[config.mk]
export PLATFORM = ihp-sg13g2
export DESIGN_NAME = windowed_kofn_detector
export DESIGN_NICKNAME = d
export VERILOG_FILES = /design/src/rtl/windowed_kofn_detector.sv
export SDC_FILE = /design/constraint.sdc
export NUM_CORES = 1
export LEC_CHECK = 0
export BUFFER_PORTS_ARGS = -buffer_cell sg13g2_buf_2
export CORE_MARGIN = 20
export CORE_UTILIZATION = 40
export DETAILED_ROUTE_END_ITERATION = 6
export HOLD_SLACK_MARGIN = 0.02
export PLACE_DENSITY_LB_ADDON = 0.3
export SLEW_MARGIN = 20
export SYNTH_ARGS = -nofsm -noshare
export SYNTH_HDL_FRONTEND = slang
export SYNTH_SLANG_ARGS = --single-unit
[constraint.sdc]
create_clock -name clk -period 1.8 [get_ports clk]
set_input_delay 0.27 -clock clk [delete_from_list [all_inputs] [get_ports clk]]
set_output_delay 0.27 -clock clk [all_outputs]
set_load 0.02 [all_outputs]
[src/rtl/windowed_kofn_detector.sv]
// Sliding-window K-of-N ones detector: flags when at least thresh of the last N
// accepted bits are 1, and keeps a saturating count of flag rising edges.
module windowed_kofn_detector #(
  parameter int unsigned N  = 8,
  parameter int unsigned CW = $clog2(N + 1),
  parameter int unsigned EW = 8
) (
  input  logic          clk,
  input  logic          rst,
  input  logic          clear,
  input  logic          in_val,
  input  logic          in_bit,
  input  logic [CW-1:0] thresh,
  output logic [CW-1:0] count,
  output logic          full,
  output logic          out,
  output logic [EW-1:0] events
);

  localparam logic [CW-1:0] FILL_MAX   = CW'(N);
  localparam logic [EW-1:0] EVENTS_MAX = '1;

  logic [N-1:0]  window;
  logic [N-1:0]  window_next;
  logic [CW-1:0] fill;
  logic [CW-1:0] fill_next;
  logic [CW-1:0] count_next;
  logic          full_next;
  logic          out_next;
  logic [EW-1:0] events_next;
  logic          oldest;

  // Next-state: ternaries on in_val so an unknown in_val propagates instead of reading as 0.
  always_comb begin
    oldest      = window[N-1];
    window_next = in_val ? {window[N-2:0], in_bit} : window;
    count_next  = in_val ? CW'(count + CW'(in_bit) - CW'(oldest)) : count;
    fill_next   = (in_val && (fill != FILL_MAX)) ? CW'(fill + CW'(1)) : fill;
    full_next   = (fill_next == FILL_MAX);
    out_next    = full_next && (count_next >= thresh);
    events_next = (out_next && !out && (events != EVENTS_MAX)) ? EW'(events + EW'(1)) : events;
  end

  // State register; clear behaves as a synchronous reset and drops any offered bit.
  always_ff @(posedge clk or negedge rst) begin
    if (!rst) begin
      window <= '0;
      count  <= '0;
      fill   <= '0;
      full   <= 1'b0;
      out    <= 1'b0;
      events <= '0;
    end else if (clear) begin
      window <= '0;
      count  <= '0;
      fill   <= '0;
      full   <= 1'b0;
      out    <= 1'b0;
      events <= '0;
    end else begin
      window <= window_next;
      count  <= count_next;
      fill   <= fill_next;
      full   <= full_next;
      out    <= out_next;
      events <= events_next;
    end
  end

endmodule

[ihp-sg13g2_excerpts/config.mk]
# From ihp-sg13g2/config.mk (excerpt)
# The design's config.mk overrides what is set with ?=.
export DONT_USE_CELLS += \
sg13g2_lgcp_1 \
sg13g2_sighold \
sg13g2_slgcp_1 \
sg13g2_dfrbp_2
export MIN_ROUTING_LAYER    ?= Metal2
export MAX_ROUTING_LAYER    ?= Metal5
[ihp-sg13g2_excerpts/tech.lef]
# From ihp-sg13g2/lef/sg13g2_tech.lef (excerpt)
LAYER Metal2
  TYPE ROUTING ;
  DIRECTION VERTICAL ;
  PITCH 0.48 ;
  WIDTH 0.20 ;
END Metal2
LAYER Metal3
  TYPE ROUTING ;
  DIRECTION HORIZONTAL ;
  PITCH 0.42 ;
  WIDTH 0.20 ;
END Metal3
LAYER Metal4
  TYPE ROUTING ;
  DIRECTION VERTICAL ;
  PITCH 0.48 ;
  WIDTH 0.20 ;
END Metal4
LAYER Metal5
  TYPE ROUTING ;
  DIRECTION HORIZONTAL ;
  PITCH 0.42 ;
  WIDTH 0.20 ;
END Metal5
# From ihp-sg13g2/lef/sg13g2_stdcell.lef (excerpt)
SITE CoreSite
  CLASS CORE ;
  SIZE 0.48 BY 3.78 ;
END CoreSite
[ihp-sg13g2_excerpts/setRC.tcl]
# From ihp-sg13g2/setRC.tcl (excerpt)
# Resistance in kohm and capacitance in pF, per um of wire. Final timing uses extracted values instead.
set_layer_rc -layer Metal2 -resistance 2.53519E-03 -capacitance 1.69121E-04
set_layer_rc -layer Metal3 -resistance 1.54329E-03 -capacitance 1.82832E-04
set_layer_rc -layer Metal4 -resistance 6.31424E-04 -capacitance 1.66454E-04
set_layer_rc -layer Metal5 -resistance 6.84051E-04 -capacitance 8.57431E-05
set_wire_rc -signal -resistance 2.07259E-03 -capacitance 1.73072E-04
set_wire_rc -clock -resistance 2.48603E-03 -capacitance 1.44812E-04
[ihp-sg13g2_excerpts/cells.lib]
/* An excerpt, not the whole library; the values are those that the flow read. Cells: for some kinds
   of gate, the type with the most instances after synthesis of run 1. Some cells of the worst setup
   path after layout of run 1 are included. Some of that path's arcs have their delay table, with
   only the index points near the path's slews and loads. Where several tables fit an arc's edges,
   the slowest sets its delay; tables that set no delay on this path are left out. Everything else
   is left out. */
/* ihp-sg13g2/lib/sg13g2_stdcell_typ_1p20V_25C.lib */
library (sg13g2_stdcell_typ_1p20V_25C) {
  delay_model : table_lookup;
  capacitive_load_unit (1,pf);
  leakage_power_unit : "1pW";
  time_unit : "1ns";
  voltage_unit : "1V";
  input_threshold_pct_fall : 50;
  input_threshold_pct_rise : 50;
  nom_temperature : 25;
  nom_voltage : 1.2;
  output_threshold_pct_fall : 50;
  output_threshold_pct_rise : 50;
  slew_lower_threshold_pct_fall : 20;
  slew_lower_threshold_pct_rise : 20;
  slew_upper_threshold_pct_fall : 80;
  slew_upper_threshold_pct_rise : 80;
  operating_conditions (sg13g2_stdcell_typ_1p20V_25C) {
    process : 1;
    temperature : 25;
    voltage : 1.2;
  }
  lu_table_template (TIMING_DELAY_7x7ds1) {
    variable_1 : input_net_transition;
    variable_2 : total_output_net_capacitance;
  }
  cell (sg13g2_a22oi_1) {
    area : 10.8486;
    pin (Y) {
      direction : "output";
      function : "!((A1*A2)+(B1*B2))";
      max_capacitance : 0.3;
      timing () {
        related_pin : "A1";
        timing_sense : negative_unate;
        timing_type : combinational;
        when : "(A2 * B1)";
        cell_fall (TIMING_DELAY_7x7ds1) {
          index_1 ("0.0186, 0.0966, 0.174");
          index_2 ("0.001, 0.0234");
          values ( \
            "0.0444888, 0.13967", \
            "0.0760862, 0.181709", \
            "0.0964667, 0.219119" \
          );
        }
      }
    }
    pin (A1) {
      direction : "input";
      capacitance : 0.00310361;
    }
    pin (A2) {
      direction : "input";
      capacitance : 0.00309569;
    }
    pin (B1) {
      direction : "input";
      capacitance : 0.00303787;
    }
    pin (B2) {
      direction : "input";
      capacitance : 0.00301539;
    }
  }
  cell (sg13g2_buf_1) {
    area : 7.2576;
    pin (X) {
      direction : "output";
      function : "A";
      max_capacitance : 0.3;
      timing () {
        related_pin : "A";
        timing_sense : positive_unate;
        timing_type : combinational;
        cell_rise (TIMING_DELAY_7x7ds1) {
          index_1 ("0.0966, 0.174, 0.3294");
          index_2 ("0.0234, 0.039");
          values ( \
            "0.149228, 0.192875", \
            "0.170779, 0.214343", \
            "0.202704, 0.246186" \
          );
        }
      }
    }
    pin (A) {
      direction : "input";
      capacitance : 0.00226339;
    }
  }
  cell (sg13g2_dfrbpq_1) {
    area : 48.9888;
    cell_leakage_power : 510.516;
    pin (Q) {
      direction : "output";
      function : "IQ";
      max_capacitance : 0.3;
    }
    pin (CLK) {
      direction : "input";
      capacitance : 0.00276968;
    }
    pin (D) {
      direction : "input";
      capacitance : 0.00141962;
    }
    pin (RESET_B) {
      direction : "input";
      capacitance : 0.00508666;
    }
    ff (IQ,IQN) {
      clear : "RESET_B'";
      clocked_on : "CLK";
      next_state : "D";
    }
  }
  cell (sg13g2_mux2_1) {
    area : 18.144;
    pin (X) {
      direction : "output";
      function : "(!S*A0)+(S*A1)";
      max_capacitance : 0.3;
      timing () {
        related_pin : "S";
        timing_sense : negative_unate;
        timing_type : combinational;
        when : "(A0 * !A1)";
        cell_rise (TIMING_DELAY_7x7ds1) {
          index_1 ("0.0186, 0.0966");
          index_2 ("0.001, 0.0234");
          values ( \
            "0.115562, 0.184804", \
            "0.148863, 0.218209" \
          );
        }
      }
    }
    pin (A0) {
      direction : "input";
      capacitance : 0.00278055;
    }
    pin (A1) {
      direction : "input";
      capacitance : 0.00288461;
    }
    pin (S) {
      direction : "input";
      capacitance : 0.00505031;
    }
  }
  cell (sg13g2_nand2_1) {
    area : 7.2576;
    cell_leakage_power : 81.2456;
    pin (Y) {
      direction : "output";
      function : "!(A*B)";
      max_capacitance : 0.3;
    }
    pin (A) {
      direction : "input";
      capacitance : 0.00288593;
    }
    pin (B) {
      direction : "input";
      capacitance : 0.00297812;
    }
  }
  cell (sg13g2_nand2b_2) {
    area : 14.5152;
    pin (Y) {
      direction : "output";
      function : "!(!A_N*B)";
      max_capacitance : 0.6;
      timing () {
        related_pin : "A_N";
        timing_sense : positive_unate;
        timing_type : combinational;
        cell_fall (TIMING_DELAY_7x7ds1) {
          index_1 ("0.0186, 0.0966, 0.174");
          index_2 ("0.001, 0.0468");
          values ( \
            "0.0842136, 0.188233", \
            "0.122387, 0.226631", \
            "0.148539, 0.254066" \
          );
        }
      }
    }
    pin (A_N) {
      direction : "input";
      capacitance : 0.00219968;
    }
    pin (B) {
      direction : "input";
      capacitance : 0.00561566;
    }
  }
  cell (sg13g2_nor2_1) {
    area : 7.2576;
    cell_leakage_power : 82.9235;
    pin (Y) {
      direction : "output";
      function : "!(A+B)";
      max_capacitance : 0.3;
    }
    pin (A) {
      direction : "input";
      capacitance : 0.00304068;
    }
    pin (B) {
      direction : "input";
      capacitance : 0.00291906;
    }
  }
  cell (sg13g2_nor2b_2) {
    area : 12.7008;
    pin (Y) {
      direction : "output";
      function : "!(A+!B_N)";
      max_capacitance : 0.6;
      timing () {
        related_pin : "B_N";
        timing_sense : positive_unate;
        timing_type : combinational;
        cell_rise (TIMING_DELAY_7x7ds1) {
          index_1 ("0.0966, 0.174, 0.3294");
          index_2 ("0.001, 0.0468, 0.078");
          values ( \
            "0.116584, 0.252127, 0.34221", \
            "0.14183, 0.278166, 0.368214", \
            "0.178896, 0.316831, 0.406917" \
          );
        }
      }
    }
    pin (A) {
      direction : "input";
      capacitance : 0.00567165;
    }
    pin (B_N) {
      direction : "input";
      capacitance : 0.00268047;
    }
  }
  cell (sg13g2_xor2_1) {
    area : 14.5152;
    pin (X) {
      direction : "output";
      function : "(A^B)";
      max_capacitance : 0.3;
      timing () {
        related_pin : "B";
        timing_sense : positive_unate;
        timing_type : combinational;
        when : "!A";
        cell_fall (TIMING_DELAY_7x7ds1) {
          index_1 ("0.0186, 0.0966");
          index_2 ("0.001, 0.0234");
          values ( \
            "0.0809645, 0.141876", \
            "0.112178, 0.174534" \
          );
        }
      }
    }
    pin (A) {
      direction : "input";
      capacitance : 0.00574527;
    }
    pin (B) {
      direction : "input";
      capacitance : 0.00513561;
    }
  }
}
The excerpt's cells in the synthesized netlist of run 1.
Instances and area: dfrbpq_1 (count 26, area of all instances 1273.7 µm²); nand2_1 (count 22, area of all instances 159.7 µm²); nor2_1 (count 22, area of all instances 159.7 µm²); xor2_1 (count 7, area of all instances 101.6 µm²); buf_1 (count 7, area of all instances 50.8 µm²); a22oi_1 (count 5, area of all instances 54.2 µm²); mux2_1 (count 4, area of all instances 72.6 µm²); nor2b_2 (count 2, area of all instances 25.4 µm²); nand2b_2 (count 1, area of all instances 14.5 µm²); other types (22) (count 85, area of all instances 861.8 µm²); all cells (count 181, area of all instances 2774.0 µm²).

Worst setup path after layout of run 1, arc by arc. Loads are pin plus wire capacitance. Wire resistance can move a delay away from a plain table lookup.

Path kind: reg-to-reg. Launch clock arrival: 0.1933 ns.

Arc by arc: dfrbpq_1 (timing arc CLK to Q, edges rise to rise, wire delay to the input 0.0000 ns, input transition 0.0450 ns, fanout 4, load 0.0252 pF, cell delay 0.2394 ns); nor2b_2 (timing arc B_N to Y, edges rise to rise, wire delay to the input 0.0003 ns, input transition 0.1082 ns, fanout 3, load 0.0134 pF, cell delay 0.1572 ns); a22oi_1 (timing arc A1 to Y, edges rise to fall, wire delay to the input 0.0001 ns, input transition 0.0804 ns, fanout 3, load 0.0114 pF, cell delay 0.1176 ns); nand2b_2 (timing arc A_N to Y, edges fall to fall, wire delay to the input 0.0001 ns, input transition 0.0947 ns, fanout 4, load 0.0200 pF, cell delay 0.1646 ns); xor2_1 (timing arc B to X, edges fall to fall, wire delay to the input 0.0002 ns, input transition 0.0799 ns, fanout 3, load 0.0128 pF, cell delay 0.1380 ns); a221oi_1 (timing arc A2 to Y, edges fall to rise, wire delay to the input 0.0001 ns, input transition 0.0971 ns, fanout 2, load 0.0086 pF, cell delay 0.2173 ns); buf_1 (timing arc A to X, edges rise to rise, wire delay to the input 0.0000 ns, input transition 0.1776 ns, fanout 7, load 0.0351 pF, cell delay 0.2038 ns); a22oi_1 (timing arc A1 to Y, edges rise to fall, wire delay to the input 0.0004 ns, input transition 0.1491 ns, fanout 1, load 0.0072 pF, cell delay 0.1220 ns); mux2_1 (timing arc S to X, edges fall to rise, wire delay to the input 0.0001 ns, input transition 0.0854 ns, fanout 1, load 0.0030 pF, cell delay 0.1502 ns).

Data arrival time: 1.7048 ns. Data required time: 1.8859 ns. Path slack: 0.1811 ns.

==> metrics.md, run 1 <==
| Metric | Value |
|---|---|
| Status | `finished, final reports clean` |
| Die height | `123 um` |
| CTS tree | `done` |
| Cell Area, Synth | `0.00277 mm^2` |
| CTS buffer count | `5` |
| Synthesized flop and latch total | `26` |
| Dominant cell type by area after synthesis | `dfrbpq_1` |
| Die area | `0.0152 mm^2` |
| Wire length on Metal2 | `2390 um` |
| FF/Latch Area | `0.00127 mm^2` |
| Yosys warns | `1` |
| Largest net degree at the start of global routing | `9` |
| Via-to-Cell Ratio | `6.02` |
| Metal3 Routed Length | `2200 um` |
| Final HPWL DP | `3550 um` |
| Insertion delay to the later sink of the worst-skew pair | `200 ps` |
| IO buf count | `22` |
| Fillers | `405` |
| Starting Density | `42.1%` |
| Pleak | `229 nW` |
| Arr. time, crit path | `1700 ps` |
| Highest Signal Layer | `Metal4` |
| Clk buf depth | `2` |
| Relative slew slack | `91.1%` |
| FP Rows | `21` |
| Iteration-0 DRC Markers | `48` |
| Placer congestion estimate | `0.523` |
| Diodes inserted | `0` |
| Fin cells | `214` |
| Fin nets | `223` |
| CTS resizes | `0` |
| Area grow syn2layout | `10.6%` |
| Overall Global Routing Usage | `4.40%` |
| Top post-synthesis cells by area | `dfrbpq_1 46%, nand2_1 5.8%, nor2_1 5.8%` |
| Worst Setup Start Kind | `flip-flop` |
| Crit share post-route | `89.9%` |
| Max-slew violations | `0` |
| Vias in the first global route | `1378` |
| Placed cell count | `207` |
| Residual DRC | `0` |
| Synth cell count leaders | `26 x dfrbpq_1, 22 x nand2_1, 22 x nor2_1` |
| Endpoints failing hold | `0` |
| Synth unique cells | `31` |
| Share of cells above drive strength 1 | `15.9%` |
| Number of post-CTS setup repair buffers | `0` |
| Clk sink count | `26` |
| Tap Count | `0` |
| Num ports | `23` |
| Root buffer cell | `buf_4` |
| Max Cap Viol | `0` |
| Post-CTS Hold Fix Bufs | `0` |
| Worst VDD drop | `0.00193 V` |
| H-tree level count | `2` |
| Top FF cell, synth | `dfrbpq_1` |
| Multi-input gate area | `0.00135 mm^2` |
| Core Util, Final | `46.5%` |
| Sequential area share after synthesis | `45.9%` |
| Endpoints failing setup | `0` |
| PwrDens | `357 mW/mm^2` |
| Skew final | `5.54 ps` |
| Critical path capture point type | `flip-flop` |
| WL Metal4 | `52 um` |
| Crit-path max FO | `7` |
| Final setup TNS | `0 ps` |
| Worst Hold Class | `in -> reg` |
| Die X | `123 um` |
| Max-fanout violation count | `0` |
| Slew @ Worst Pin | `223 ps` |
| RSZ-0062 raised after global routing | `no` |
| Routed WL | `4640 um` |
| Final ANT Viol Nets | `0` |
| Syn Nets | `190` |
| Core ar. | `0.00659 mm^2` |
| Count leader, synth | `dfrbpq_1` |
| Tmin final | `1620 ps` |
| Gr ovfl total | `0` |
| Initial antenna violation count | `0` |
| Mapped Avg Cell Area | `15.3 um^2` |
| Overall power | `0.00110 W` |
| First-pass GRT wire length | `7750 um` |
| Kind of critical path | `reg -> reg` |
| Cells after Synth | `181` |
| Drt wl/cell | `21.7 um` |
| Worst-path clk slew | `50 ps` |
| Maximum clock rate | `618 MHz` |
| Post-synth top area share | `45.9%` |
| DR vias | `1289` |
| Pre-antenna DRT Iters | `4` |
| Critical Path RT | `1890 ps` |
[flip-flops by register name, indices dropped and copies added, names as in the netlist]
| register | count |
|---|---|
| out | 1 |
| fill | 4 |
| window | 8 |
| full | 1 |
| events | 8 |
| count | 4 |
[worst max-delay path: stages, from the launching register on]
cell and delay, ps:
dfrbpq_1 240, nor2b_2 160, a22oi_1 120, nand2b_2 160, xor2_1 140, a221oi_1 220, buf_1 200, a22oi_1 120
mux2_1 150
[metrics by stage]
stage | worst slack (ps) | hold slack (ps) | cell area [um^2]
after CTS | 201 | 224 | 3070
after global placement | 151 | 277 | 2980
after global routing | 50.8 | 224 | 3070
after detailed placement | 99.6 | 284 | 2980
final | 181 | 227 | 3070
after floorplan | 306 | 273 | 2770
[power by group]
group	total (W)	switching, W	internal, W
Combinational	0.0000647	0.0000402	0.0000245
Clock	0.000237	0.000131	0.000106
Sequential	0.000794	0.00000603	0.000788
[layout make-up]
cell class | instances | area share (%)
multi-input combinational | 135 | 44.1
timing repair buffer | 36 | 9.88
inverter | 10 | 1.77
clock inverter | 2 | 0.355
sequential | 26 | 41.5
clock buffer | 5 | 2.37
[path summary, 6_finish.rpt]
kind,start,endpoint,slack [ps],depth (start not counted)
setup / recovery,window[7]$_DFFE_PN0P_,events[3]$_DFFE_PN0P_,180,8
max in group asynchronous,rst,events[0]$_DFFE_PN0P_,1220,2
min in group asynchronous,rst,events[7]$_DFFE_PN0P_,290,1
hold reg to reg,window[1]$_DFFE_PN0P_,window[2]$_DFFE_PN0P_,290,2
setup reg to reg,window[7]$_DFFE_PN0P_,events[3]$_DFFE_PN0P_,180,8
hold / removal,clear,events[6]$_DFFE_PN0P_,230,2
[cell families after synthesis]
logic type                share of synthesized area, %
and+or+nand+nor                                   27.3
AOI/OAI and AO/OA                                 13.1
DFF                                               45.9
buffers and inverters                             5.30
xor gates and xnor gates                          5.76
muxes                                             2.62
[placed cells by master (no fill, tap or decap)]
cell type  count
dfrbpq_1      26
buf_2         23
nor2_1        22
nand2_1       22
buf_1         13
inv_1         12
a21oi_1       11
nor3_1         8
xor2_1         7
nor2b_1        6
nor4_1         6
a221oi_1       6
a22oi_1        5
a21o_1         5
o21ai_1        5
buf_4          5
xnor2_1        4
mux2_1         4
nand3_1        3
and2_1         3
nand4_1        3
nand2b_1       3
or3_1          2
nor2b_2        2
or2_1          2
nand2b_2       1
nor2_2         1
nand3b_1       1
nand2_2        1
a21oi_2        1
and3_1         1
[metal layers]
| layer | up-vias | GRT usage, % |
|---|---|---|
| Metal2 | 568 | 10.5 |
| Metal4 | 0 | 0 |
| Metal3 | 18 | 7.45 |
| Metal1 | 703 | - |
| Metal5 | - | 0 |
(Power assumes the default switching activity.)
==> run 2: changes to the inputs <==
CORE_ASPECT_RATIO = 1.25   (was default)
SETUP_SLACK_MARGIN = 0.05   (was default)
==> metrics.md, run 2 (synthesis gave the netlist of run 1 again) <==
| Metric | Value |
|---|---|
| Crit share post-route | `87.2%` |
| RR Endpoint | `events[6]$_DFFE_PN0P_` |
| CTS tree | `done` |
| Clock Power Share | `21.1%` |
| Share of cells above drive strength 1 | `16.2%` |
| Hold worst-path end | `window[0]$_DFFE_PN0P_` |
| Maximum clock rate | `637 MHz` |
| Final ANT Viol Nets | `0` |
| Diodes inserted | `0` |
| Hold Path Cell Cnt | `3` |
| R2r worst-path depth | `8` |
| Largest net degree at the start of global routing | `9` |
| Most frequent cells in the layout | `25 x dfrbpq_1, 23 x buf_2, 22 x nor2_1, 22 x nand2_1, 15 x buf_1` |
| CTS buffer count | `5` |
| Core Util, Final | `48.0%` |
| Clk sink count | `26` |
| Tap Count | `0` |
| IO buf count | `22` |
| Arr. time, crit path | `1630 ps` |
| Via-to-Cell Ratio | `5.98` |
| Overall Global Routing Usage | `4.54%` |
| Int Pwr | `0.000920 W` |
| Worst Setup Start Kind | `flip-flop` |
| Residual DRC | `0` |
| Pleak | `216 nW` |
| Critical path capture point type | `flip-flop` |
| Worst-path clk slew | `50 ps` |
| Fillers | `406` |
| Register share of total power | `72.9%` |
| H-tree level count | `2` |
| Die height | `133 um` |
| Endpoints failing setup | `0` |
| Hold Slack | `275 ps` |
| Num ports | `23` |
| Area grow syn2layout | `11.2%` |
| Commonest non-fill, non-tap cell in the layout | `dfrbpq_1` |
| Comb power frac | `5.9%` |
| Worst VDD drop | `0.00266 V` |
| Tmin final | `1570 ps` |
| PwrDens | `353 mW/mm^2` |
| Fin nets | `225` |
| Hold Crit Start | `in_val` |
| Routed WL | `4610 um` |
| Post-place setup slack | `120 ps` |
| Kind of critical path | `reg -> reg` |
| Max-fanout violation count | `0` |
| Setup slack, reg-to-reg | `230 ps` |
| Worst Hold Class | `in -> reg` |
| Clk buf depth | `2` |
| Max-slew violations | `0` |
| RSZ-0062 raised after global routing | `no` |
| Initial antenna violation count | `0` |
| Core ar. | `0.00643 mm^2` |
| Drt wl/cell | `21.4 um` |
| Pre-antenna DRT Iters | `4` |
| Die area | `0.0152 mm^2` |
| Critical Path RT | `1860 ps` |
| Relative slew slack | `90.8%` |
| Largest regs | `events x8, window x8` |
| Insertion delay to the later sink of the worst-skew pair | `200 ps` |
| Psw | `0.000170 W` |
| Die X | `114 um` |
| FP Rows | `23` |
| First-pass GRT wire length | `7700 um` |
| Root buffer cell | `buf_4` |
| Vias in the first global route | `1318` |
| Max Cap Viol | `0` |
| Final HPWL DP | `3630 um` |
| Gr ovfl total | `0` |
| Status | `finished, final reports clean` |
| Final setup TNS | `0 ps` |
| Endpoints failing hold | `0` |
| FF/Latch Area | `0.00128 mm^2` |
| Final WS setup | `230 ps` |
| Post-CTS Hold Fix Bufs | `0` |
| Multi-input gate area | `0.00135 mm^2` |
| Starting Density | `43.2%` |
| Placer congestion estimate | `0.474` |
| DR vias | `1292` |
| Slew @ Worst Pin | `230 ps` |
| Crit-path max FO | `7` |
| Switch share | `15.6%` |
| Skew final | `3.81 ps` |
| Iteration-0 DRC Markers | `80` |
| R2R Path Start | `window[7]$_DFFE_PN0P_` |
## run 2: cell count changes in the layout (fill, tap and decap cells not counted)
cell,change
buf_1,+2
dfrbpq_1,-1
dfrbpq_2,+1
## run 2: worst max-delay path, cell delays in order, from the launching register on
cell,delay (ps)
dfrbpq_1,230
nor2b_2,150
a22oi_1,110
nand2b_2,160
xor2_1,140
a221oi_1,240
buf_2,170
o21ai_1,80
a221oi_1,140
## run 2: worst max-delay path by stage
stage	end	startpoint	cells after the start	slack, ps
finish	events[6]$_DFFE_PN0P_	window[7]$_DFFE_PN0P_	8	230
global route	events[6]$_DFFE_PN0P_	window[7]$_DFFE_PN0P_	8	70
CTS	events[6]$_DFFE_PN0P_	count[0]$_DFF_PN0_	8	190
detailed placement	events[6]$_DFFE_PN0P_	in_val	9	120
global placement	events[6]$_DFFE_PN0P_	in_val	9	120
floorplan	events[1]$_DFFE_PN0P_	count[0]$_DFF_PN0_	9	310
## run 2: repair_timing
| action | CTS | global route |
|---|---|---|
| endpoints found under the setup margin | 0 | 3 |
| setup buffers | 0 | 0 |
| resized for setup | 0 | 2 |
| hold endpoints to repair | 0 | 0 |
## run 2: final cells by class
class	count	share of cell area, %
Clock buffer	5	2.35
Timing Repair Buffer	38	10.3
Inverter	10	1.76
Multi-Input combinational cell	135	43.9
Sequential cell	26	41.4
Clock inverter	2	0.353
## run 2: power groups by stage
stage / clock (W) / combinational [W] / sequential [W]
after floorplan: 0 / 0.0000364 / 0.000806
after global placement: 0 / 0.0000657 / 0.000805
after detailed placement: 0 / 0.0000658 / 0.000805
after CTS: 0.000243 / 0.0000661 / 0.000794
after global routing: 0.000264 / 0.0000741 / 0.000794
final: 0.000230 / 0.0000647 / 0.000795
## run 2: through the flow
step,instances,power [W],area (um^2)
global route,216,0.00113,3080
finish,216,0.00109,3080
detailed placement,209,0.000871,3000
CTS,216,0.00110,3080
floorplan,181,0.000842,2770
global placement,209,0.000871,3000
## run 2: layer usage
layer,global-route usage (%),vias to the layer above,wire (um)
Metal1,-,708,-
Metal2,11.6,577,2590
Metal3,7.05,7,2000
Metal4,0,0,28
Metal5,0,-,0
==> run 3: changes to the inputs <==
ABC_AREA = 1   (was default)
CORE_UTILIZATION = 35   (was 40)
CTS_CLUSTER_DIAMETER = 30   (was default)
==> metrics.md, run 3 <==
| Metric | Value |
|---|---|
| Status | `finished, final reports clean` |
| Top post-synthesis cells by area | `dfrbpq_1 48%, nand2_1 9.8%, nand3_1 6.8%` |
| Die height | `137 um` |
| Largest net degree at the start of global routing | `9` |
| FF/Latch Area | `0.00127 mm^2` |
| Dominant cell type by area after synthesis | `dfrbpq_1` |
| Num ports | `23` |
| Post-synth top area share | `47.9%` |
| Core ar. | `0.00735 mm^2` |
| Slew @ Worst Pin | `228 ps` |
| Multi-input gate area | `0.00117 mm^2` |
| Clock Power Share | `19.6%` |
| Post-CTS Hold Fix Bufs | `0` |
| Worst VDD drop | `0.00483 V` |
| Metal3 Routed Length | `1820 um` |
| Max-slew violations | `0` |
| Vias in the first global route | `1252` |
| CTS resizes | `0` |
| Crit-path slowest cell | `dfrbpq_1` |
| Max Cap Viol | `0` |
| Clk sink count | `26` |
| WL Metal4 | `43 um` |
| RSZ-0062 raised after global routing | `no` |
| Residual DRC | `0` |
| Via-to-Cell Ratio | `5.47` |
| Clk buf depth | `2` |
| Synthesized flop and latch total | `26` |
| Die area | `0.0162 mm^2` |
| Critical path capture point type | `flip-flop` |
| Fin area | `0.00295 mm^2` |
| Final HPWL DP | `3600 um` |
| Comb power frac | `9.9%` |
| Skew final | `1.50 ps` |
| Starting Density | `36.2%` |
| Top FF cell, synth | `dfrbpq_1` |
| Kind of critical path | `reg -> reg` |
| Pleak | `281 nW` |
| PwrDens | `397 mW/mm^2` |
| Maximum clock rate | `647 MHz` |
| Pre-antenna DRT Iters | `4` |
| Number of post-CTS setup repair buffers | `0` |
| Synth cell count leaders | `36 x nand2_1, 26 x dfrbpq_1, 20 x nand3_1` |
| Drt wl/cell | `20.7 um` |
| Overall power | `0.00117 W` |
| Worst-path clk slew | `50 ps` |
| Worst Setup Start Kind | `flip-flop` |
| Placed inst area | `0.00287 mm^2` |
| Max-fanout violation count | `0` |
| Crit-path max FO | `6` |
| CP delay by family, top | `simple AND/OR/NAND/NOR gates` |
| Register share of total power | `70.4%` |
| Placer congestion estimate | `0.472` |
| Wire length on Metal2 | `2600 um` |
| Initial antenna violation count | `0` |
| Post-place setup slack | `125 ps` |
| Hold Slack | `256 ps` |
| Most frequent cells in the layout | `36 x nand2_1, 26 x dfrbpq_1, 22 x buf_2` |
| Iteration-0 DRC Markers | `56` |
| Mapped Avg Cell Area | `14.6 um^2` |
| Fillers | `493` |
| Commonest non-fill, non-tap cell in the layout | `nand2_1` |
| Cells after Synth | `182` |
| Psw | `0.000212 W` |
| DR vias | `1181` |
| Yosys warns | `1` |
| Diodes inserted | `0` |
| Relative slew slack | `90.9%` |
| Root buffer cell | `buf_4` |
| Endpoints failing setup | `0` |
| CTS tree | `done` |
| Routed WL | `4460 um` |
| FP Rows | `25` |
| First-pass GRT wire length | `7470 um` |
| Final WS setup | `254 ps` |
| Final setup TNS | `0 ps` |
| H-tree level count | `2` |
| Area grow syn2layout | `11.1%` |
| Endpoints failing hold | `0` |
| Worst path max stage delay | `280 ps` |
| Fin nets | `225` |
| Final ANT Viol Nets | `0` |
| Cell Area, Synth | `0.00266 mm^2` |
| Largest regs | `events x8, window x8` |
| Worst path cell trace | `xnor2_1 > nor2b_2 > nand2_2 > nand2_1 > nand2_1 > nand3_1 > nand3_1 > nand2_1 > nand2_2 > nand3_1 > buf_1 > nand3_1 > nand2_1` |
| Crit share post-route | `85.9%` |
| Overall Global Routing Usage | `4.10%` |
| Share of cells above drive strength 1 | `23.1%` |
| Gr ovfl total | `0` |
| Insertion delay to the later sink of the worst-skew pair | `190 ps` |
| Tmin final | `1550 ps` |
| CTS buffer count | `5` |
| Switch share | `18.1%` |
| Critical Path RT | `1880 ps` |
| IO buf count | `22` |
| Tap Count | `0` |
| Die X | `118 um` |
| Buf/Inv on CP | `1` |
| Synth unique cells | `26` |
| Count leader, synth | `nand2_1` |
| Worst Hold Class | `in -> reg` |
| Int Pwr | `0.000960 W` |
| Sequential area share after synthesis | `47.9%` |
| Arr. time, crit path | `1630 ps` |
| Syn Nets | `191` |
## run 3: path summary, 6_finish.rpt
kind,depth (start not counted),slack (ps),start,endpoint
setup / recovery,13,250,count[0]$_DFF_PN0_,events[4]$_DFFE_PN0P_
hold / removal,2,260,clear,count[1]$_DFF_PN0_
setup reg to reg,13,250,count[0]$_DFF_PN0_,events[4]$_DFFE_PN0P_
hold reg to reg,2,300,window[4]$_DFFE_PN0P_,window[5]$_DFFE_PN0P_
max in group asynchronous,2,1210,rst,fill[3]$_DFF_PN0_
min in group asynchronous,1,290,rst,window[4]$_DFFE_PN0P_
## run 3: stage by stage
step           instances  util, %
5_1_grt              216     40.2
4_1_cts              216     40.2
3_5_place_dp         209     39.0
2_1_floorplan        182        -
3_3_place_gp         209     39.0
6_report             216     40.2
## run 3: area by class of cell
type                       instances  share of cell area [%]
inverter                          21                    4.92
sequential                        26                    43.1
multi-input combinational        129                    39.6
clock buffer                       5                    2.46
timing repair buffer              33                    9.47
clock inverter                     2                   0.369
## run 3: per-layer routing
layer | share of wire [%] | track usage, %
Metal5 | 0 | 0
Metal2 | 58 | 10.9
Metal4 | 0.96 | 0
Metal3 | 41 | 6.06
## run 3: cell families after synthesis
family / count (synthesis) / synth area share [%]
compound gates: 20 / 7.37
simple gates: 101 / 32.3
buf+inv: 27 / 8.05
flops: 26 / 47.9
xor+xnor: 8 / 4.37
## run 3: worst register-to-register path, stage delays in order (launching register included)
cell,delay (ps)
dfrbpq_1,280
xnor2_1,170
nor2b_2,70
nand2_2,50
nand2_1,50
nand2_1,30
nand3_1,130
nand3_1,70
nand2_1,80
nand2_2,50
nand3_1,190
buf_1,160
nand3_1,50
nand2_1,50
## run 3: power by group through the flow
stage	sequential, W	combinational [W]	clock, W
after floorplan	0.000842	0.0000716	0
after global placement	0.000837	0.000118	0
after detailed placement	0.000838	0.000118	0
after CTS	0.000826	0.000119	0.000236
after global routing	0.000828	0.000133	0.000255
final	0.000826	0.000117	0.000230
